Note: the PDK is modified. The flow below ran on ASAP7 with modified .lib files, in which the cells' delays, pin capacitances and power were randomly rescaled. The results are therefore not those of the original ASAP7. The other PDK files (.lef, .gds, wire RC) are unchanged.

$ cat src/rtl/m_pcpi_frontend.sv
// PCPI issue/response front end for the M-unit: decode, operand hold, result return,
// timeout, abort and completion counting. Accept-to-ready latency is 3 + unit latency.
module m_pcpi_frontend #(
  parameter logic [6:0] OPCODE         = 7'b0110011,
  parameter logic [6:0] FUNC7          = 7'b0000001,
  parameter int         TIMEOUT_CYCLES = 64,
  parameter int         CNT_W          = 16
) (
  input  logic             clk,
  input  logic             resetn,
  input  logic             pcpi_valid,
  input  logic [31:0]      pcpi_insn,
  input  logic [31:0]      pcpi_rs1,
  input  logic [31:0]      pcpi_rs2,
  output logic             pcpi_wait,
  output logic             pcpi_ready,
  output logic             pcpi_wr,
  output logic [31:0]      pcpi_rd,
  output logic             m_valid,
  output logic [31:0]      m_insn,
  output logic [31:0]      m_rs1,
  output logic [31:0]      m_rs2,
  input  logic             m_ready,
  input  logic             m_wr,
  input  logic [31:0]      m_rd,
  input  logic             m_busy,
  output logic             timeout_err,
  output logic [CNT_W-1:0] op_count
);

  localparam int TW = $clog2(TIMEOUT_CYCLES);
  localparam logic [TW-1:0] TMAX = TW'(TIMEOUT_CYCLES - 1);

  typedef enum logic [2:0] {S_IDLE, S_ISSUE, S_WAIT, S_RESP, S_COOL} state_t;

  state_t           state_q, state_d;
  logic [31:0]      insn_q, insn_d, rs1_q, rs1_d, rs2_q, rs2_d;
  logic [31:0]      result_q, result_d;
  logic             wr_q, wr_d;
  logic [TW-1:0]    timer_q, timer_d;
  logic             abort_q, abort_d;
  logic             tmo_q, tmo_d;
  logic [CNT_W-1:0] cnt_q, cnt_d;

  logic match, accept, timer_done;

  assign match      = (pcpi_insn[6:0] == OPCODE) && (pcpi_insn[31:25] == FUNC7);
  assign accept     = pcpi_valid && match && !m_busy;
  assign timer_done = (timer_q == TMAX);

  always_ff @(posedge clk or negedge resetn) begin
    if (!resetn) begin
      state_q  <= S_IDLE;
      insn_q   <= '0;
      rs1_q    <= '0;
      rs2_q    <= '0;
      result_q <= '0;
      wr_q     <= 1'b0;
      timer_q  <= '0;
      abort_q  <= 1'b0;
      tmo_q    <= 1'b0;
      cnt_q    <= '0;
    end else begin
      state_q  <= state_d;
      insn_q   <= insn_d;
      rs1_q    <= rs1_d;
      rs2_q    <= rs2_d;
      result_q <= result_d;
      wr_q     <= wr_d;
      timer_q  <= timer_d;
      abort_q  <= abort_d;
      tmo_q    <= tmo_d;
      cnt_q    <= cnt_d;
    end
  end

  // A withdrawal seen in the same cycle as m_ready already counts as an abort.
  always_comb begin
    insn_d   = insn_q;
    rs1_d    = rs1_q;
    rs2_d    = rs2_q;
    result_d = result_q;
    wr_d     = wr_q;
    timer_d  = timer_q;
    abort_d  = abort_q;
    tmo_d    = tmo_q;
    cnt_d    = cnt_q;
    case (state_q)
      S_IDLE: begin
        if (accept) begin
          insn_d  = pcpi_insn;
          rs1_d   = pcpi_rs1;
          rs2_d   = pcpi_rs2;
          timer_d = '0;
          abort_d = 1'b0;
          tmo_d   = 1'b0;
        end
      end
      S_ISSUE: begin
        timer_d = timer_q + 1'b1;
        abort_d = abort_q || !pcpi_valid;
      end
      S_WAIT: begin
        timer_d = timer_q + 1'b1;
        abort_d = abort_q || !pcpi_valid;
        if (m_ready) begin
          result_d = m_rd;
          wr_d     = m_wr;
        end else if (timer_done) begin
          result_d = '0;
          wr_d     = 1'b0;
          tmo_d    = 1'b1;
        end
      end
      S_RESP: begin
        if (!tmo_q) cnt_d = cnt_q + 1'b1;
      end
      default: ;
    endcase
  end

  always_comb begin
    state_d = state_q;
    case (state_q)
      S_IDLE:  if (accept) state_d = S_ISSUE;
      S_ISSUE: state_d = S_WAIT;
      S_WAIT:  if (m_ready || timer_done) state_d = abort_d ? S_COOL : S_RESP;
      S_RESP:  state_d = S_COOL;
      S_COOL:  state_d = S_IDLE;
      default: state_d = S_IDLE;
    endcase
  end

  always_comb begin
    m_valid     = (state_q == S_ISSUE);
    pcpi_wait   = ((state_q == S_ISSUE) || (state_q == S_WAIT)) && !abort_q;
    pcpi_ready  = (state_q == S_RESP);
    pcpi_wr     = (state_q == S_RESP) && wr_q;
    pcpi_rd     = (state_q == S_RESP) ? result_q : 32'd0;
    timeout_err = (state_q == S_RESP) && tmo_q;
  end

  assign m_insn   = insn_q;
  assign m_rs1    = rs1_q;
  assign m_rs2    = rs2_q;
  assign op_count = cnt_q;

endmodule

$ cat config.mk
export PLATFORM = asap7
export DESIGN_NAME = m_pcpi_frontend
export DESIGN_NICKNAME = d
export VERILOG_FILES = /design/src/rtl/m_pcpi_frontend.sv
export SDC_FILE = /design/constraint.sdc
export NUM_CORES = 1
export LEC_CHECK = 0
export BUFFER_PORTS_ARGS = -buffer_cell BUFx4_ASAP7_75t_R
export CAP_MARGIN = 20
export CORE_UTILIZATION = 53
export CORNER = TC
export CTS_BUF_LIST = BUFx4_ASAP7_75t_R BUFx8_ASAP7_75t_R
export DETAILED_ROUTE_END_ITERATION = 12
export PLACE_DENSITY = 0.81
export SETUP_SLACK_MARGIN = 10.0
export SKIP_LAST_GASP = 1
export SLEW_MARGIN = 0
export SYNTH_ARGS = -nofsm -noshare
export SYNTH_HDL_FRONTEND = slang
export SYNTH_SLANG_ARGS = --single-unit
export TC_NLDM_LIB_FILES = /design/modified/asap7sc7p5t_AO_RVT_TT_nldm_211120.lib /design/modified/asap7sc7p5t_INVBUF_RVT_TT_nldm_220122.lib /design/modified/asap7sc7p5t_OA_RVT_TT_nldm_211120.lib /design/modified/asap7sc7p5t_SIMPLE_RVT_TT_nldm_211120.lib /design/modified/asap7sc7p5t_SEQ_RVT_TT_nldm_220123.lib
$ cat constraint.sdc
# times in ps, capacitances in fF
create_clock -name clk -period 520 [get_ports clk]
set_clock_uncertainty 15 [all_clocks]
set_input_delay 78 -clock clk [delete_from_list [all_inputs] [get_ports clk]]
set_output_delay 78 -clock clk [all_outputs]
set_load 2 [all_outputs]
$ cat asap7_excerpts/config.mk
# Excerpt of asap7/config.mk
# The design's config.mk overrides what is set with ?=.
export DONT_USE_CELLS          = *x1p*_ASAP7* *xp*_ASAP7*
export DONT_USE_CELLS          += SDF* ICG*
export IO_PLACER_H             ?= M4
export IO_PLACER_V             ?= M5
export MIN_ROUTING_LAYER       ?= M2
export MIN_CLK_ROUTING_LAYER   ?= M4
export MAX_ROUTING_LAYER       ?= M7
$ cat asap7_excerpts/tech.lef
# Excerpt of asap7/lef/asap7_tech_1x_201209.lef
LAYER M1
  TYPE ROUTING ;
  DIRECTION VERTICAL ;
  PITCH 0.036 ;
  WIDTH 0.018 ;
END M1
LAYER M2
  TYPE ROUTING ;
  DIRECTION HORIZONTAL ;
  WIDTH 0.018 ;
  PITCH 0.045 0.036 ;
END M2
LAYER M3
  TYPE ROUTING ;
  DIRECTION VERTICAL ;
  PITCH 0.036 ;
  WIDTH 0.018 ;
END M3
LAYER M4
  TYPE ROUTING ;
  DIRECTION HORIZONTAL ;
  PITCH 0.048 ;
  WIDTH 0.024 ;
END M4
LAYER M5
  TYPE ROUTING ;
  DIRECTION VERTICAL ;
  PITCH 0.048 ;
  WIDTH 0.024 ;
END M5
LAYER M6
  TYPE ROUTING ;
  DIRECTION HORIZONTAL ;
  PITCH 0.064 ;
  WIDTH 0.032 ;
END M6
LAYER M7
  TYPE ROUTING ;
  DIRECTION VERTICAL ;
  PITCH 0.064 ;
  WIDTH 0.032 ;
  TYPE ROUTING ;
  DIRECTION VERTICAL ;
END M7
# Excerpt of asap7/lef/asap7sc7p5t_28_R_1x_220121a.lef
SITE asap7sc7p5t
  CLASS CORE ;
  SIZE 0.054 BY 0.270 ;
END asap7sc7p5t
$ cat asap7_excerpts/setRC.tcl
# Excerpt of asap7/setRC.tcl
# kohm/um and fF/um, for estimates until the routed wires are extracted.
set_layer_rc -layer M2 -resistance 4.62311E-02 -capacitance 1.84542E-01
set_layer_rc -layer M3 -resistance 3.63251E-02 -capacitance 1.53955E-01
set_layer_rc -layer M4 -resistance 2.03083E-02 -capacitance 1.89434E-01
set_layer_rc -layer M5 -resistance 1.93005E-02 -capacitance 1.71593E-01
set_layer_rc -layer M6 -resistance 1.18619E-02 -capacitance 1.76146E-01
set_layer_rc -layer M7 -resistance 1.25311E-02 -capacitance 1.47030E-01
set_wire_rc -signal -resistance 3.23151E-02 -capacitance 1.73323E-01
set_wire_rc -clock -resistance 5.13971E-02 -capacitance 1.44549E-01
$ cat asap7_excerpts/modified/cells.lib
/* Modified .lib (not the original ASAP7 values) */
/* An excerpt, not the whole library; the values are the modified ones that the flow read. It holds,
   for a selection of cell families, the type with the most instances after synthesis (run 1). It
   also covers part of the worst setup path after synthesis (run 1). Some of that path's arcs have
   their delay table, with only the index points near the path's slews and loads. Where several
   tables fit an arc's edges, the slowest sets its delay; tables that set no delay on this path are
   left out. The other tables are samples, cut to their first index points. All files have the units
   and conditions of the first. Everything else is left out. */
/* /design/modified/asap7sc7p5t_AO_RVT_TT_nldm_211120.lib (modified) */
library (asap7sc7p5t_AO_RVT_TT_nldm_211120) {
  delay_model : table_lookup;
  capacitive_load_unit (1,ff);
  leakage_power_unit : "1pW";
  time_unit : "1ps";
  voltage_unit : "1V";
  nom_voltage : 0.7;
  lu_table_template (delay_template_7x7_x1) {
    variable_1 : input_net_transition;
    variable_2 : total_output_net_capacitance;
  }
  cell (AO32x1_ASAP7_75t_R) {
    area : 0.11664;
    leakage_power () {
      value : 128.464;
    }
    pin (Y) {
      direction : output;
      function : "(A1 * A2 * A3) + (B1 * B2)";
      timing () {
        related_pin : "A1";
        timing_sense : positive_unate;
        timing_type : combinational;
        cell_rise (delay_template_7x7_x1) {
          index_1 ("5, 10, 20");
          index_2 ("0.72, 1.44");
          values ( \
            "24.8069, 28.9213", \
            "26.2567, 30.4312", \
            "29.6962, 33.8596" \
          );
        }
      }
    }
    pin (A1) {
      direction : input;
      capacitance : 0.713407;
      rise_capacitance : 0.707886;
      fall_capacitance : 0.713407;
    }
    pin (A2) {
      direction : input;
      capacitance : 0.591958;
      rise_capacitance : 0.591958;
      fall_capacitance : 0.586718;
    }
    pin (A3) {
      direction : input;
      capacitance : 0.660764;
      rise_capacitance : 0.660764;
      fall_capacitance : 0.654692;
    }
    pin (B1) {
      direction : input;
      capacitance : 0.629132;
      rise_capacitance : 0.629132;
      fall_capacitance : 0.629113;
    }
    pin (B2) {
      direction : input;
      capacitance : 0.569609;
      rise_capacitance : 0.569609;
      fall_capacitance : 0.561573;
    }
  }
}
/* /design/modified/asap7sc7p5t_INVBUF_RVT_TT_nldm_220122.lib (modified) */
library (asap7sc7p5t_INVBUF_RVT_TT_nldm_211120) {
  lu_table_template (delay_template_7x7_x1) {
    variable_1 : input_net_transition;
    variable_2 : total_output_net_capacitance;
  }
  cell (BUFx2_ASAP7_75t_R) {
    area : 0.0729;
    leakage_power () {
      value : 118.691;
    }
    pin (Y) {
      direction : output;
      function : "A";
    }
    pin (A) {
      direction : input;
      capacitance : 0.630449;
      rise_capacitance : 0.630449;
      fall_capacitance : 0.630391;
    }
  }
  cell (BUFx3_ASAP7_75t_R) {
    area : 0.08748;
    pin (Y) {
      direction : output;
      function : "A";
      timing () {
        related_pin : "A";
        timing_sense : positive_unate;
        timing_type : combinational;
        cell_fall (delay_template_7x7_x1) {
          index_1 ("20, 40");
          index_2 ("5.76, 11.52");
          values ( \
            "28.2525, 34.8209", \
            "34.7621, 41.5265" \
          );
        }
      }
    }
    pin (A) {
      direction : input;
      capacitance : 0.742916;
      rise_capacitance : 0.742916;
      fall_capacitance : 0.742888;
    }
  }
  cell (BUFx6f_ASAP7_75t_R) {
    area : 0.1458;
    pin (Y) {
      direction : output;
      function : "A";
      timing () {
        related_pin : "A";
        timing_sense : positive_unate;
        timing_type : combinational;
        cell_fall (delay_template_7x7_x1) {
          index_1 ("40, 80, 160");
          index_2 ("5.76, 11.52, 23.04");
          values ( \
            "29.8983, 33.836, 40.6641", \
            "38.4944, 42.5964, 49.6014", \
            "50.1528, 54.6379, 61.9601" \
          );
        }
      }
    }
    pin (A) {
      direction : input;
      capacitance : 1.41939;
      rise_capacitance : 1.41799;
      fall_capacitance : 1.41939;
    }
  }
  cell (INVx1_ASAP7_75t_R) {
    area : 0.04374;
    leakage_power () {
      value : 55.2515;
    }
    pin (Y) {
      direction : output;
      function : "!A";
      timing () {
        related_pin : "A";
        timing_sense : negative_unate;
        timing_type : combinational;
        cell_rise (delay_template_7x7_x1) {
          index_1 ("5, 10, 20");
          index_2 ("0.72, 1.44");
          values ( \
            "9.04837, 12.892", \
            "11.3962, 15.2168", \
            "15.1871, 20.0019" \
          );
        }
      }
    }
    pin (A) {
      direction : input;
      capacitance : 0.799707;
      rise_capacitance : 0.799707;
      fall_capacitance : 0.799345;
    }
  }
}
/* /design/modified/asap7sc7p5t_OA_RVT_TT_nldm_211120.lib (modified) */
library (asap7sc7p5t_OA_RVT_TT_nldm_211120) {
  lu_table_template (delay_template_7x7_x1) {
    variable_1 : input_net_transition;
    variable_2 : total_output_net_capacitance;
  }
  power_lut_template (power_template_7x7_x1) {
    variable_1 : input_transition_time;
    variable_2 : total_output_net_capacitance;
  }
  cell (OA21x2_ASAP7_75t_R) {
    area : 0.10206;
    leakage_power () {
      value : 126.254;
    }
    pin (Y) {
      direction : output;
      function : "(A1 * B) + (A2 * B)";
      timing () {
        related_pin : "A1";
        timing_sense : positive_unate;
        timing_type : combinational;
        cell_rise (delay_template_7x7_x1) {
          index_1 ("5, 10, 20");
          index_2 ("1.44, 2.88");
          values ( \
            "17.459, 20.5115", \
            "18.7178, 21.7683", \
            "21.4578, 24.462" \
          );
        }
      }
      internal_power () {
        related_pin : "B";
        when : "(!A1 * A2)";
        rise_power (power_template_7x7_x1) {
          index_1 ("5, 10");
          index_2 ("1.44, 2.88");
          values ( \
            "0.192228, 0.201517", \
            "0.18813, 0.197139" \
          );
        }
      }
    }
    pin (A1) {
      direction : input;
      capacitance : 0.615699;
      rise_capacitance : 0.607331;
      fall_capacitance : 0.615699;
    }
    pin (A2) {
      direction : input;
      capacitance : 0.649229;
      rise_capacitance : 0.648156;
      fall_capacitance : 0.649229;
    }
    pin (B) {
      direction : input;
      capacitance : 0.635646;
      rise_capacitance : 0.635646;
      fall_capacitance : 0.627273;
    }
  }
}
/* /design/modified/asap7sc7p5t_SIMPLE_RVT_TT_nldm_211120.lib (modified) */
library (asap7sc7p5t_SIMPLE_RVT_TT_nldm_211120) {
  lu_table_template (delay_template_7x7_x1) {
    variable_1 : input_net_transition;
    variable_2 : total_output_net_capacitance;
  }
  power_lut_template (power_template_7x7_x1) {
    variable_1 : input_transition_time;
    variable_2 : total_output_net_capacitance;
  }
  cell (AND2x2_ASAP7_75t_R) {
    area : 0.08748;
    leakage_power () {
      value : 128.816;
    }
    pin (Y) {
      direction : output;
      function : "(A * B)";
      timing () {
        related_pin : "A";
        timing_sense : positive_unate;
        timing_type : combinational;
        cell_rise (delay_template_7x7_x1) {
          index_1 ("5, 10, 20");
          index_2 ("1.44, 2.88");
          values ( \
            "20.2102, 23.937", \
            "21.47, 25.1856", \
            "23.8711, 27.5802" \
          );
        }
      }
    }
    pin (A) {
      direction : input;
      capacitance : 0.604158;
      rise_capacitance : 0.604158;
      fall_capacitance : 0.587629;
    }
    pin (B) {
      direction : input;
      capacitance : 0.657902;
      rise_capacitance : 0.657531;
      fall_capacitance : 0.657902;
    }
  }
  cell (NAND2x1_ASAP7_75t_R) {
    area : 0.08748;
    leakage_power () {
      value : 66.6019;
    }
    pin (Y) {
      direction : output;
      function : "(!A) + (!B)";
      timing () {
        related_pin : "A";
        timing_sense : negative_unate;
        timing_type : combinational;
        cell_rise (delay_template_7x7_x1) {
          index_1 ("5, 10, 20");
          index_2 ("0.72, 1.44, 2.88");
          values ( \
            "14.7355, 18.9446, 27.1544", \
            "17.1713, 21.5187, 29.701", \
            "22.366, 26.6314, 34.9151" \
          );
        }
      }
    }
    pin (A) {
      direction : input;
      capacitance : 1.35655;
      rise_capacitance : 1.35655;
      fall_capacitance : 1.30694;
    }
    pin (B) {
      direction : input;
      capacitance : 1.35675;
      rise_capacitance : 1.35471;
      fall_capacitance : 1.35675;
    }
  }
  cell (NOR2x1_ASAP7_75t_R) {
    area : 0.08748;
    leakage_power () {
      value : 100.937;
    }
    pin (Y) {
      direction : output;
      function : "(!A * !B)";
      timing () {
        related_pin : "A";
        timing_sense : negative_unate;
        timing_type : combinational;
        cell_rise (delay_template_7x7_x1) {
          index_1 ("5, 10, 20");
          index_2 ("0.72, 1.44, 2.88");
          values ( \
            "8.54645, 11.13, 16.2197", \
            "9.93105, 12.535, 17.6512", \
            "12.1294, 15.0269, 20.1705" \
          );
        }
      }
    }
    pin (A) {
      direction : input;
      capacitance : 0.961306;
      rise_capacitance : 0.925193;
      fall_capacitance : 0.961306;
    }
    pin (B) {
      direction : input;
      capacitance : 0.976493;
      rise_capacitance : 0.976493;
      fall_capacitance : 0.974122;
    }
  }
  cell (OR3x1_ASAP7_75t_R) {
    area : 0.08748;
    pin (Y) {
      direction : output;
      function : "(A) + (B) + (C)";
      timing () {
        related_pin : "C";
        timing_sense : positive_unate;
        timing_type : combinational;
        cell_fall (delay_template_7x7_x1) {
          index_1 ("20, 40, 80");
          index_2 ("1.44, 2.88, 5.76");
          values ( \
            "42.0527, 49.2227, 61.6808", \
            "46.5579, 53.7775, 66.2006", \
            "53.1339, 60.6042, 73.2431" \
          );
        }
      }
    }
    pin (A) {
      direction : input;
      capacitance : 0.757132;
      rise_capacitance : 0.757132;
      fall_capacitance : 0.754447;
    }
    pin (B) {
      direction : input;
      capacitance : 0.707919;
      rise_capacitance : 0.693431;
      fall_capacitance : 0.707919;
    }
    pin (C) {
      direction : input;
      capacitance : 0.708285;
      rise_capacitance : 0.692445;
      fall_capacitance : 0.708285;
    }
  }
  cell (OR4x1_ASAP7_75t_R) {
    area : 0.10206;
    pin (Y) {
      direction : output;
      function : "(A) + (B) + (C) + (D)";
      timing () {
        related_pin : "D";
        timing_sense : positive_unate;
        timing_type : combinational;
        cell_fall (delay_template_7x7_x1) {
          index_1 ("5, 10, 20");
          index_2 ("0.72, 1.44");
          values ( \
            "44.3755, 49.3012", \
            "45.5984, 50.5088", \
            "47.8543, 52.79" \
          );
        }
      }
    }
    pin (A) {
      direction : input;
      capacitance : 0.763104;
      rise_capacitance : 0.763104;
      fall_capacitance : 0.758397;
    }
    pin (B) {
      direction : input;
      capacitance : 0.706374;
      rise_capacitance : 0.692575;
      fall_capacitance : 0.706374;
    }
    pin (C) {
      direction : input;
      capacitance : 0.701155;
      rise_capacitance : 0.687397;
      fall_capacitance : 0.701155;
    }
    pin (D) {
      direction : input;
      capacitance : 0.726057;
      rise_capacitance : 0.710134;
      fall_capacitance : 0.726057;
    }
  }
  cell (OR5x1_ASAP7_75t_R) {
    area : 0.11664;
    leakage_power () {
      value : 83.7361;
    }
    pin (Y) {
      direction : output;
      function : "(A) + (B) + (C) + (D) + (E)";
      timing () {
        related_pin : "E";
        timing_sense : positive_unate;
        timing_type : combinational;
        cell_fall (delay_template_7x7_x1) {
          index_1 ("5, 10, 20, 40");
          index_2 ("1.44, 2.88, 5.76");
          values ( \
            "60.4828, 69.2481, 83.6052", \
            "61.7717, 70.5876, 84.9397", \
            "64.0585, 72.8672, 87.2169", \
            "67.9841, 76.7803, 91.1282" \
          );
        }
      }
      internal_power () {
        related_pin : "E";
        rise_power (power_template_7x7_x1) {
          index_1 ("5, 10, 20");
          index_2 ("0.72, 1.44");
          values ( \
            "0.1118, 0.116225", \
            "0.109697, 0.113943", \
            "0.105192, 0.10828" \
          );
        }
      }
    }
    pin (A) {
      direction : input;
      capacitance : 0.661326;
      rise_capacitance : 0.661326;
      fall_capacitance : 0.65958;
    }
    pin (B) {
      direction : input;
      capacitance : 0.601174;
      rise_capacitance : 0.58644;
      fall_capacitance : 0.601174;
    }
    pin (C) {
      direction : input;
      capacitance : 0.599048;
      rise_capacitance : 0.583891;
      fall_capacitance : 0.599048;
    }
    pin (D) {
      direction : input;
      capacitance : 0.599854;
      rise_capacitance : 0.585012;
      fall_capacitance : 0.599854;
    }
    pin (E) {
      direction : input;
      capacitance : 0.647608;
      rise_capacitance : 0.631692;
      fall_capacitance : 0.647608;
    }
  }
  cell (TIEHIx1_ASAP7_75t_R) {
    area : 0.04374;
    leakage_power () {
      value : 0.552405;
    }
    pin (H) {
      direction : output;
      function : "1";
    }
  }
  cell (XNOR2x2_ASAP7_75t_R) {
    area : 0.16038;
    leakage_power () {
      value : 326.421;
    }
    pin (Y) {
      direction : output;
      function : "(A * B) + (!A * !B)";
      timing () {
        related_pin : "B";
        timing_sense : negative_unate;
        timing_type : combinational;
        when : "!A";
        cell_rise (delay_template_7x7_x1) {
          index_1 ("20, 40, 80");
          index_2 ("1.44, 2.88, 5.76");
          values ( \
            "41.5572, 45.7548, 53.3866", \
            "47.8396, 52.0334, 59.6621", \
            "56.5227, 60.7259, 68.3059" \
          );
        }
      }
    }
    pin (A) {
      direction : input;
      capacitance : 1.2839;
      rise_capacitance : 1.27828;
      fall_capacitance : 1.2839;
    }
    pin (B) {
      direction : input;
      capacitance : 1.24126;
      rise_capacitance : 1.24126;
      fall_capacitance : 1.10322;
    }
  }
}
/* /design/modified/asap7sc7p5t_SEQ_RVT_TT_nldm_220123.lib (modified) */
library (asap7sc7p5t_SEQ_RVT_TT_nldm_220123) {
  lu_table_template (delay_template_7x7) {
    variable_1 : input_net_transition;
    variable_2 : total_output_net_capacitance;
  }
  power_lut_template (passive_power_template_7x1) {
    variable_1 : input_transition_time;
  }
  cell (DFFASRHQNx1_ASAP7_75t_R) {
    area : 0.37908;
    leakage_power () {
      value : 320.296;
    }
    pin (QN) {
      direction : output;
      function : "IQN";
      timing () {
        related_pin : "CLK";
        timing_sense : non_unate;
        timing_type : rising_edge;
        cell_fall (delay_template_7x7) {
          index_1 ("5, 10");
          index_2 ("0.72, 1.44, 2.88");
          values ( \
            "76.3818, 84.8742, 98.1355", \
            "78.8806, 87.3925, 100.66" \
          );
        }
      }
    }
    pin (CLK) {
      direction : input;
      capacitance : 0.55085;
      rise_capacitance : 0.55085;
      fall_capacitance : 0.548704;
      internal_power () {
        when : "(!D * !RESETN * !SETN * !QN)";
        rise_power (passive_power_template_7x1) {
          index_1 ("5, 10, 20");
          values ( \
            "0.280365, 0.277313, 0.272189" \
          );
        }
      }
    }
    pin (D) {
      direction : input;
      capacitance : 0.668398;
      rise_capacitance : 0.668398;
      fall_capacitance : 0.664918;
    }
    pin (RESETN) {
      direction : input;
      capacitance : 0.88035;
      rise_capacitance : 0.88035;
      fall_capacitance : 0.877416;
    }
    pin (SETN) {
      direction : input;
      capacitance : 1.28455;
      rise_capacitance : 1.28192;
      fall_capacitance : 1.28455;
    }
    ff (IQN,IQNN) {
      clear : "!SETN";
      clocked_on : "CLK";
      next_state : "!D";
      preset : "!RESETN";
    }
  }
}
# results with the modified .lib
; Cells and area after synthesis (run 1), for the excerpt's cell types
[synth_cells_by_type]
columns = cell, n, area_um2
row1 = INVx1, 170, 7.436
row2 = DFFASRHQNx1, 156, 59.136
row3 = OR5x1, 87, 10.148
row4 = OA21x2, 83, 8.471
row5 = BUFx2, 64, 4.666
row6 = AND2x2, 48, 4.199
row7 = AO32x1, 35, 4.082
row8 = OR4x1, 13, 1.327
row9 = NOR2x1, 11, 0.962
row10 = OR3x1, 10, 0.875
row11 = XNOR2x2, 9, 1.443
row12 = NAND2x1, 7, 0.612
row13 = BUFx3, 2, 0.175
row14 = BUFx6f, 1, 0.146
row15 = TIEHIx1, 1, 0.044
row16 = types not in the excerpt (11), 42, 4.636
row17 = total, 739, 108.359

; Slew, load and delay along the worst setup path after synthesis (run 1)
; Ideal clock, no wire load.
[synth_path_start]
path_kind = flip-flop to flip-flop
launch_clk_at_ps = 0.0
[synth_path_arcs]
columns = cell, pins, edge_in_out, input_transition_ps, fanout, load_cap_fF, cell_delay_ps
row1 = DFFASRHQNx1, CLK -> QN, rise -> fall, 0.0, 1, 1.42, 82.1
row2 = BUFx6f, A -> Y, fall -> fall, 40.2, 9, 8.27, 31.7
row3 = OR4x1, D -> Y, fall -> fall, 15.2, 1, 0.65, 46.3
row4 = OR5x1, E -> Y, fall -> fall, 17.5, 3, 2.04, 67.2
row5 = BUFx3, A -> Y, fall -> fall, 31.8, 10, 8.31, 35.1
row6 = OR3x1, C -> Y, fall -> fall, 23.7, 2, 1.69, 44.1
row7 = XNOR2x2, B -> Y, fall -> rise, 23.9, 1, 0.67, 40.5
[synth_path_end]
t_arrival_ps = 347.0
t_required_ps = 473.3
slack_ps = 126.3

# results with the modified .lib
==> key figures, run 1 <==
Critical path
  – Startpoint types: register
  – Required time of the critical path: 427 ps
  – Slowest stage delay, CP: 121 ps
  – CP Class: reg -> out
  – Crit path arrival time: 399 ps
  – Delay-heaviest family, CP: flip-flops
  – Slowest cell on the critical path: DFFASRHQNx1
  – CP endpoint kind: output port
  – CP dominant cell by count: BUFx4
  – Peak fanout along the critical path: 36
  – Crit path buf inv count: 3
  – Crit-path cells: BUFx3, AND3x1, BUFx4, AND2x2, BUFx4

Synthesis
  – Top post-synthesis cells by count: INVx1, DFFASRHQNx1, OR5x1
  – Synth area leaders: DFFASRHQNx1, OR5x1, OA21x2, INVx1, BUFx2
  – Register bit total from synthesis: 156
  – Library cells used by synthesis: 26
  – Netlist Area Pre-Place: 108 µm²
  – Post-synth top area cell: DFFASRHQNx1
  – Synth Flop Type: DFFASRHQNx1
  – Synth Area per Inst: 0.147 µm²
  – Largest family of logic cells by synthesized area: simple AND/OR/NAND/NOR gates
  – Share of the synthesized area in the top cell type: 54.6%
  – Compound-Gate Fraction of Synth Area: 13.1%
  – Cell count after synthesis: 739
  – Sequential share of the synthesized area: 54.6%
  – Ys Warns: 1
  – Adder-Cell Fraction of Synth Area: 0%
  – Synthesized-area fraction occupied by and/or/nand/nor cells: 18.6%
  – XOR/XNOR Fraction of Synth Area: 2.13%
  – Asr flop ratio synth: 100%
  – Most common cell in the netlist: INVx1

GRT
  – All-layer global routing usage: 11.9%
  – Largest net degree at the start of global routing: 83
  – Gr ovfl total: 0
  – Vias in the first global route: 8,075
  – First-pass GRT wire length: 4.08 mm

Floorplan
  – Die area: 266 µm²
  – Initial core utilization: 54.1%
  – Die Wd: 16.3 µm
  – Die Y: 16.3 µm
  – Num ports: 283
  – Rows: 52
  – CORE AREA: 200 µm²

Timing
  – Final Max Tran Viols: 0
  – Final min period: 492 ps
  – RSZ-0062 raised after global routing: false
  – Fin crit share: 94.5%
  – Final-report hold violation count: 0
  – Setup TNS: 0 ps
  – Worst-margin pin slew: 283 ps
  – Fmax: 2030 MHz
  – Max_slew headroom: 11.5%
  – Final setup fails: 0

Finish
  – Ant diodes: 0
  – Final Util: 74.8%
  – Fin nets: 1,299
  – Share of cells above drive strength 1: 41.9%
  – Syn-to-layout area delta: 38.2%

Placement
  – # port buffers: 282
  – Placer Congestion: 0.568
  – Hpwl dp: 1.88 mm

Outcome
  – Outcome: finished, final reports clean

Clock network
  – Clock sinks: 156
  – CTS tree: done
  – Max Buffers Root-to-Sink: 2
  – H-tree level count: 4
  – Clock latency on the worst-skew pair: 85 ps
  – CTS Root Cell: BUFx4
  – Clk slew on worst S/H paths: 21 ps
  – Clock buffer count from CTS: 17

Pwr
  – Total Power: 564 µW
  – VDD IR-drop max: 1.78 mV
  – Leak: 125 nW
  – PwrDens: 3770 nW/µm²

Job
  – Max_cap viols: 0

Routing
  – DRC: 0
  – Post-DR vias/cell: 6.82
  – Pre-antenna DRT Iters: 4
  – Via count: 8,746
  – M3 Wirelength: 1.20 mm
  – M2 wire length: 833 µm
  – DRT iter0 DRCs: 230
  – ANT nets after route: 0
  – M4 WL: 469 µm
  – Total detailed-routing wirelength: 2.65 mm
  – Post-DR wirelength/cell: 2.06 µm

Hold path
  – Hold Path Class: in -> reg
## placed cells by master, fill, tap and decap left out, types with 3 or more instances in the layout
master and count:
AND5x1 3, AO21x1 6, TIEHIx1 156, AOI21x1 4
NOR2x1 11, INVx6 3, BUFx4 284, INVx1 170
INVx4 7, OR3x1 10, OR4x1 13, BUFx6f 3
OAI21x1 5, NAND2x1 7, BUFx8 17, BUFx2 22
BUFx3 11, AND4x1 6, OR5x1 87, XNOR2x2 9
DFFASRHQNx1 156, AND3x1 10, XNOR2x1 4, AND2x2 48
AO32x1 35, OA21x2 83
## flip-flops by register name, indices dropped and copies added, names as in the netlist
name and cells:
m_insn 32, op_count 16, timer_q 6, m_rs2 32, result_q 32, wr_q 1, abort_q 1, state_q 3
m_rs1 32, tmo_q 1
## cell families after synthesis
logic type,count (synthesis)
other,1
xor gates and xnor gates,14
AOI/OAI and AO/OA,134
DFF,156
buffers and inverters,237
and+or+nand+nor,197
## area by class of cell
type                       count  area [µm²]
clock buffer                  19        3.18
inverter                     170        7.44
timing repair buffer         319        31.9
multi-input combinational    345        36.8
sequential                   156        59.1
tie                          156        6.82
tap                          104        3.03
clock inverter                13        1.46
fill                         997        50.4
## final timing paths
path | startpoint | slack [ps] | cells after the start | end
setup / recovery | state_q[2]$_DFFE_PN0P_ | 28 | 5 | pcpi_rd[13]
hold / removal | m_rd[16] | 4 | 2 | result_q[16]$_DFFE_PN0P_
setup reg to reg | state_q[2]$_DFFE_PN0P_ | 63 | 5 | m_insn[10]$_DFFE_PN0P_
hold reg to reg | m_insn[0]$_DFFE_PN0P_ | 74 | 1 | m_insn[0]$_DFFE_PN0P_
max in group asynchronous | resetn | 272 | 5 | m_rs1[1]$_DFFE_PN0P_
min in group asynchronous | resetn | 8 | 4 | result_q[8]$_DFFE_PN0P_
## through the flow
stage	instance area (µm²)	hold slack [ps]	instances	setup WS [ps]
floorplan	115	32.1	894	126
global placement	143	74.4	1227	88.3
detailed placement	143	74.6	1227	81.8
CTS	148	1.04	1262	15.8
global route	150	0.0831	1282	16.5
finish	150	3.50	1282	28.4
## per-layer routing
metal | up-vias | track usage (%) | share of wire [%]
M1 | 3215 | - | -
M2 | 4634 | 26.2 | 31
M3 | 758 | 21.8 | 45
M4 | 139 | 7.34 | 18
M5 | 0 | 4.06 | 5.4
M6 | 0 | 0 | 0
M7 | - | 0 | 0
## power by group
| part | internal (mW) | leakage (nW) | switching, mW |
|---|---|---|---|
| Clock | 0.101 | 5.38 | 0.168 |
| Sequential | 0.225 | 25.3 | 0.00373 |
| Combinational | 0.0268 | 94.8 | 0.0399 |
| Total | 0.353 | 125 | 0.211 |
## repair_timing
item,in CTS,in global routing
resized for setup,0,1
endpoints found under the setup margin,0,34
setup buffers,0,1
hold buffers,3,19
hold endpoints to repair,52,19
(Power assumes the default switching activity.)
==> run 2: changes to the inputs <==
--- a/config.mk
+++ b/config.mk
@@ -7,11 +7,11 @@
 export LEC_CHECK = 0
 export BUFFER_PORTS_ARGS = -buffer_cell BUFx4_ASAP7_75t_R
 export CAP_MARGIN = 20
-export CORE_UTILIZATION = 53
+export CORE_UTILIZATION = 57
 export CORNER = TC
 export CTS_BUF_LIST = BUFx4_ASAP7_75t_R BUFx8_ASAP7_75t_R
 export DETAILED_ROUTE_END_ITERATION = 12
-export PLACE_DENSITY = 0.81
+export PLACE_DENSITY = 0.87
 export SETUP_SLACK_MARGIN = 10.0
 export SKIP_LAST_GASP = 1
 export SLEW_MARGIN = 0
==> constraint.sdc (replaced) <==
# times in ps, capacitances in fF
create_clock -name clk -period 627 [get_ports clk]
set_clock_uncertainty 15 [all_clocks]
set_input_delay 94.05 -clock clk [delete_from_list [all_inputs] [get_ports clk]]
set_output_delay 94.05 -clock clk [all_outputs]
set_load 2 [all_outputs]
# results with the modified .lib
==> key figures, run 2 (synthesis results as in run 1) <==
Routing
  – Post-DR vias/cell: 6.98 (+2.3%)
  – Pre-antenna DRT Iters: 3 (-1)
  – Post-DR wirelength/cell: 2.11 µm (+2.0%)
  – Total detailed-routing wirelength: 2.64 mm (-0.38%)
  – DRT iter0 DRCs: 329 (+43%)
  – DRC: 0 (unchanged)
  – ANT nets after route: 0 (unchanged)
  – Via count: 8,735 (-0.13%)

Critical path
  – Worst Reg2Reg Path Length in Cells: 5 (unchanged)
  – Reg2reg start: state_q[2]$_DFFE_PN0P_
  – Critical R2R Capture: m_insn[12]$_DFFE_PN0P_
  – R2r setup slk: 101 ps (+38 ps)
  – Startpoint types: register
  – CP endpoint kind: output port
  – Crit path arrival time: 438 ps (+39 ps)
  – CP Class: reg -> out
  – Required time of the critical path: 518 ps (+91 ps)
  – Peak fanout along the critical path: 36 (unchanged)

Finish
  – Syn-to-layout area delta: 35.8%
  – Final Util: 79.5% (+4.7 points)
  – Ant diodes: 0 (unchanged)
  – Fin nets: 1,273 (-2.0%)
  – Commonest non-fill, non-tap cell in the layout: BUFx4
  – Share of cells above drive strength 1: 40.6% (-1.3 points)
  – Post-Layout Cell Count: 1,252 (-2.3%)
  – Post-Layout Inst Area: 147 µm² (-1.7%)
  – Most frequent cells in the layout: BUFx4, INVx1, DFFASRHQNx1, TIEHIx1, OR5x1

Pwr
  – Combinational power share: 11.8% (about the same)
  – Seq pwr share: 41.9% (+1.4 points)
  – PwrDens: 3080 nW/µm² (-18%)
  – VDD IR-drop max: 1.75 mV (-1.7%)
  – Internal: 291 µW (-18%)
  – Switching fraction of total power: 35.7% (-1.7 points)
  – Leak: 123 nW (-2.2%)
  – Sw Pwr: 162 µW (-23%)
  – Clock share of power: 46.3% (-1.4 points)

Floorplan
  – Rows: 50 (-3.8%)
  – Die Y: 15.8 µm (-3.1%)
  – Die area: 249 µm² (-6.2%)
  – Num ports: 283 (unchanged)
  – Initial core utilization: 58.5% (+4.4 points)
  – Die Wd: 15.8 µm (-3.1%)
  – CORE AREA: 185 µm² (-7.5%)

GRT
  – First-pass GRT wire length: 4.10 mm (+0.39%)
  – Largest net degree at the start of global routing: 83 (unchanged)
  – Vias in the first global route: 8,140 (+0.80%)
  – Gr ovfl total: 0 (unchanged)
  – All-layer global routing usage: 12.8% (+0.90 points)

Timing
  – Hold slack: -18.5 ps (-22.0 ps)
  – RSZ-0062 raised after global routing: false
  – Setup TNS: 0 ps (unchanged)
  – Final-report hold violation count: 5 (+5)
  – Fmax: 1830 MHz
  – Final Max Tran Viols: 30 (+30)
  – Final min period: 547 ps
  – Fin crit share: 87.2%
  – Max_slew headroom: -8.79% (-20 points)
  – Final setup fails: 0 (unchanged)
  – Worst-margin pin slew: 348 ps (+65.0 ps)

Job
  – Max_cap viols: 0 (unchanged)

Clock network
  – Clock latency on the worst-skew pair: 85 ps (about the same)
  – Clock sinks: 156 (unchanged)
  – Clock buffer count from CTS: 17 (unchanged)
  – H-tree level count: 4 (unchanged)
  – CTS tree: done
  – CTS Root Cell: BUFx4
  – Clk slew on worst S/H paths: 21 ps (about the same)
  – Max Buffers Root-to-Sink: 2 (unchanged)

Hold path
  – Hold Path Class: in -> async

Placement
  – Number of instances in the placed design: 1,219 (-0.65%)
  – Hpwl dp: 1.88 mm (about the same)
  – Placer Congestion: 0.583 (+2.7%)
  – Placed instance area: 143 µm² (-0.37%)
  – # port buffers: 282 (unchanged)

Outcome
  – Outcome: finished, violations left
  – Failing checks: hold timing, slew limit
## run 2: cell count changes in the layout (fill, tap and decap cells not counted)
cell          previous run  this run
INVx5                    1         0
BUFx3                   11         8
INVx3                    1         4
BUFx6f                   3         2
CKINVDCx5p33             1         0
INVx4                    7         4
INVx2                    0         3
INVx6                    3         0
BUFx2                   22         1
BUFx4                  284       285
## run 2: timing repair
item                                   in CTS  in global routing
setup endpoints to repair                   0                  0
hold buffers                                1                  0
setup buffers                               0                  0
resized for setup                           0                  0
endpoints found under the hold margin       1                  0
## run 2: area by class of cell
type,count,area [µm²]
well taps,100,2.92
clock inverters,11,0.816
clock buffers,21,3.38
tie cells,156,6.82
multi-input cells,345,36.8
repair buffers,293,29.9
fillers,901,38.0
flip-flops and latches,156,59.1
inverters,170,7.44
## run 2: worst max-delay path, cell delays in order, from the launching register on
cell and delay [ps]:
DFFASRHQNx1 147, INVx1 47, AND3x1 34, BUFx3 54, AND2x2 37, BUFx4 25
## run 2: stage by stage
| stage | setup WS (ps) | hold WS, ps | power (mW) |
|---|---|---|---|
| final | 80.0 | -18.5 | 0.453 |
| after global routing | 61.0 | 2.27 | 0.465 |
| after CTS | 80.5 | 14.4 | 0.453 |
| after detailed placement | 148 | 74.9 | 0.248 |
| after global placement | 150 | 74.6 | 0.247 |
| after floorplan | 233 | 48.2 | 0.221 |
## run 2: worst max-delay path by stage
stage	start	to	slack [ps]	depth (start not counted)
CTS	state_q[1]$_DFFE_PN0P_	pcpi_rd[13]	80	5
global placement	state_q[2]$_DFFE_PN0P_	result_q[8]$_DFFE_PN0P_	150	5
global route	state_q[1]$_DFFE_PN0P_	pcpi_rd[15]	61	5
floorplan	state_q[0]$_DFFE_PN0P_	op_count[6]$_DFFE_PN0P_	233	6
detailed placement	state_q[2]$_DFFE_PN0P_	result_q[10]$_DFFE_PN0P_	148	5
finish	state_q[0]$_DFFE_PN0P_	pcpi_rd[5]	80	5
## run 2: power groups by stage
stage	logic (mW)	clock network [mW]	registers (mW)
finish	0.0533	0.210	0.190
CTS	0.0527	0.210	0.190
floorplan	0.0268	0	0.195
detailed placement	0.0526	0	0.195
global placement	0.0520	0	0.195
global route	0.0562	0.218	0.190
## run 2: metal layers
layer | wire (µm) | GRT usage, % | vias to the layer above
M1 | - | - | 3164
M2 | 793 | 28.0 | 4590
M3 | 1200 | 23.2 | 822
M4 | 466 | 7.63 | 159
M5 | 181 | 5.19 | 0
M6 | 0 | 0 | 0
M7 | 0 | 0 | -
==> run 3: changes to the inputs <==
--- a/config.mk
+++ b/config.mk
@@ -7,13 +7,13 @@
 export LEC_CHECK = 0
 export BUFFER_PORTS_ARGS = -buffer_cell BUFx4_ASAP7_75t_R
 export CAP_MARGIN = 20
-export CORE_UTILIZATION = 57
+export CORE_ASPECT_RATIO = 1.5
+export CORE_UTILIZATION = 30
 export CORNER = TC
 export CTS_BUF_LIST = BUFx4_ASAP7_75t_R BUFx8_ASAP7_75t_R
 export DETAILED_ROUTE_END_ITERATION = 12
-export PLACE_DENSITY = 0.87
+export PLACE_DENSITY = 0.51
 export SETUP_SLACK_MARGIN = 10.0
-export SKIP_LAST_GASP = 1
 export SLEW_MARGIN = 0
 export SYNTH_ARGS = -nofsm -noshare
 export SYNTH_HDL_FRONTEND = slang
# results with the modified .lib
==> key figures, run 3 (synthesis results as in run 1) <==
GRT
  – Largest net degree at the start of global routing: 101 (+22%)
  – Gr ovfl total: 0 (unchanged)
  – First-pass GRT wire length: 4.59 mm (+12%)
  – Vias in the first global route: 7,813 (-4.0%)
  – All-layer global routing usage: 8.21% (-4.6 points)

Outcome
  – Outcome: finished, final reports clean

Critical path
  – Slowest cell on the critical path: DFFASRHQNx1
  – Crit-path cells: INVx1, AND3x1, BUFx3, AND2x2, BUFx4
  – Crit path arrival time: 426 ps (-12 ps)
  – CP Class: reg -> out
  – Slowest stage delay, CP: 140 ps (-6 ps)
  – CP endpoint kind: output port
  – Startpoint types: register
  – Required time of the critical path: 518 ps (about the same)
  – Peak fanout along the critical path: 36 (unchanged)
  – Crit path buf inv count: 3 (unchanged)
  – Delay-heaviest family, CP: flip-flops

Floorplan
  – Die Y: 25.3 µm (+60%)
  – Num ports: 283 (unchanged)
  – Initial core utilization: 30.6% (-28 points)
  – CORE AREA: 354 µm² (+91%)
  – Rows: 85 (+70%)
  – Die area: 443 µm² (+78%)
  – Die Wd: 17.5 µm (+11%)

Finish
  – Fill cell count: 1,820 (+100%)
  – Commonest non-fill, non-tap cell in the layout: BUFx4
  – Ant diodes: 0 (unchanged)
  – Fin nets: 1,274 (+0.079%)
  – Syn-to-layout area delta: 38.1%
  – Most frequent cells in the layout: BUFx4, INVx1, DFFASRHQNx1, TIEHIx1, OR5x1
  – Post-Layout Inst Area: 150 µm² (+1.7%)
  – Share of cells above drive strength 1: 40.7% (+0.051 points)

Timing
  – Final setup fails: 0 (unchanged)
  – Final-report hold violation count: 0 (-5)
  – Fmax: 1870 MHz (+2.2%)
  – Setup TNS: 0 ps (unchanged)
  – RSZ-0062 raised after global routing: false
  – Final Max Tran Viols: 0 (-100%)
  – Fin crit share: 85.4% (-1.9 points)
  – Final min period: 535 ps (-11.7 ps)
  – Worst-margin pin slew: 272 ps (-75.8 ps)
  – Max_slew headroom: 14.9% (+24 points)

Clock network
  – Clock latency on the worst-skew pair: 70 ps (-15 ps)
  – Clk slew on worst S/H paths: 19 ps (-2 ps)
  – Clock buffer count from CTS: 17 (unchanged)
  – Clock sinks: 156 (unchanged)
  – Max Buffers Root-to-Sink: 2 (unchanged)
  – CTS Root Cell: BUFx8
  – CTS tree: done
  – Setup repair bufs after CTS: 0 (unchanged)
  – H-tree level count: 4 (unchanged)

Pwr
  – VDD IR-drop max: 1.22 mV (-30%)
  – Leak: 124 nW (+0.86%)
  – Seq pwr share: 41.0% (-0.9 points)
  – Switching fraction of total power: 36.7% (+0.96 points)
  – Clock share of power: 47.4% (+1.1 points)
  – Internal: 293 µW (+0.74%)
  – PwrDens: 3100 nW/µm² (+0.54%)
  – Sw Pwr: 170 µW (+5.0%)
  – Combinational power share: 11.6% (-0.2 points)

Routing
  – DRT iter0 DRCs: 181 (-45%)
  – Post-DR wirelength/cell: 2.28 µm (+8.1%)
  – Via count: 8,583 (-1.7%)
  – Post-DR vias/cell: 6.49 (-7.0%)
  – Total detailed-routing wirelength: 3.01 mm (+14%)
  – ANT nets after route: 0 (unchanged)
  – Pre-antenna DRT Iters: 3 (unchanged)
  – DRC: 0 (unchanged)

Placement
  – Placed instance area: 145 µm² (+1.7%)
  – Hpwl dp: 2.10 mm (+12%)
  – Placer Congestion: 0.545 (-6.6%)
  – # port buffers: 282 (unchanged)

Hold path
  – Hold Path Class: in -> async

Job
  – Max_cap viols: 0 (unchanged)
==> run 3: changes by cell type in the layout (fill, tap and decap cells not counted) <==
cell    previous run  this run
BUFx4            285       281
BUFx10             0         1
INVx6              0         1
INVx3              4         3
BUFx6f             2         4
BUFx3              8         6
BUFx8             17        19
INVx4              4         6
==> run 3: metrics by stage <==
step	hold WS (ps)	cells	setup WS (ps)	power [mW]	utilization [%]
after global placement	74.8	1290	138	0.249	41.0
final	12.5	1323	91.7	0.463	42.2
after floorplan	48.2	894	233	0.221	-
after global routing	12.3	1323	70.9	0.482	42.2
after CTS	4.24	1322	88.9	0.470	42.2
after detailed placement	74.4	1290	134	0.249	41.0
==> run 3: power by group through the flow <==
stage / clock [mW] / combinational (mW) / sequential [mW]
after detailed placement: 0 / 0.0539 / 0.195
final: 0.219 / 0.0538 / 0.190
after global routing: 0.235 / 0.0571 / 0.190
after CTS: 0.226 / 0.0539 / 0.190
after floorplan: 0 / 0.0268 / 0.195
after global placement: 0 / 0.0535 / 0.195
==> run 3: what timing repair did <==
item                      4_1_cts  5_1_grt
hold endpoints to repair        0        4
hold buffers                    0        1
resized for setup               0        0
==> run 3: per-layer routing <==
| metal | part of all wire, % | wire (µm) | global-route usage [%] |
|---|---|---|---|
| M6 | 0 | 0 | 0 |
| M3 | 43 | 1310 | 14.3 |
| M4 | 15 | 439 | 5.35 |
| M5 | 3.5 | 104 | 2.52 |
| M7 | 0 | 0 | 0 |
| M2 | 39 | 1160 | 18.8 |
==> run 3: final timing paths <==
path / start / to / slack (ps) / cells after the start
max: state_q[1]$_DFFE_PN0P_ / pcpi_rd[2] / 92 / 5
min: resetn / op_count[15]$_DFFE_PN0P_ / 12 / 2
max reg2reg: state_q[0]$_DFFE_PN0P_ / m_rs2[30]$_DFFE_PN0P_ / 117 / 5
min reg2reg: m_insn[1]$_DFFE_PN0P_ / m_insn[1]$_DFFE_PN0P_ / 74 / 1
max in group asynchronous: resetn / m_rs2[30]$_DFFE_PN0P_ / 414 / 3
min in group clk: m_rd[30] / result_q[30]$_DFFE_PN0P_ / 34 / 2
==> run 3: final cells by class <==
type / instances / area, µm² / share of cell area, %
Sequential cell: 156 / 59.1 / 39.5
Multi-Input combinational cell: 345 / 36.8 / 24.6
Timing Repair Buffer: 294 / 30.2 / 20.2
Inverter: 170 / 7.44 / 4.97
Tie cell: 156 / 6.82 / 4.56
Tap cell: 170 / 4.96 / 3.31
Clock buffer: 19 / 3.32 / 2.22
Clock inverter: 13 / 1.04 / 0.692
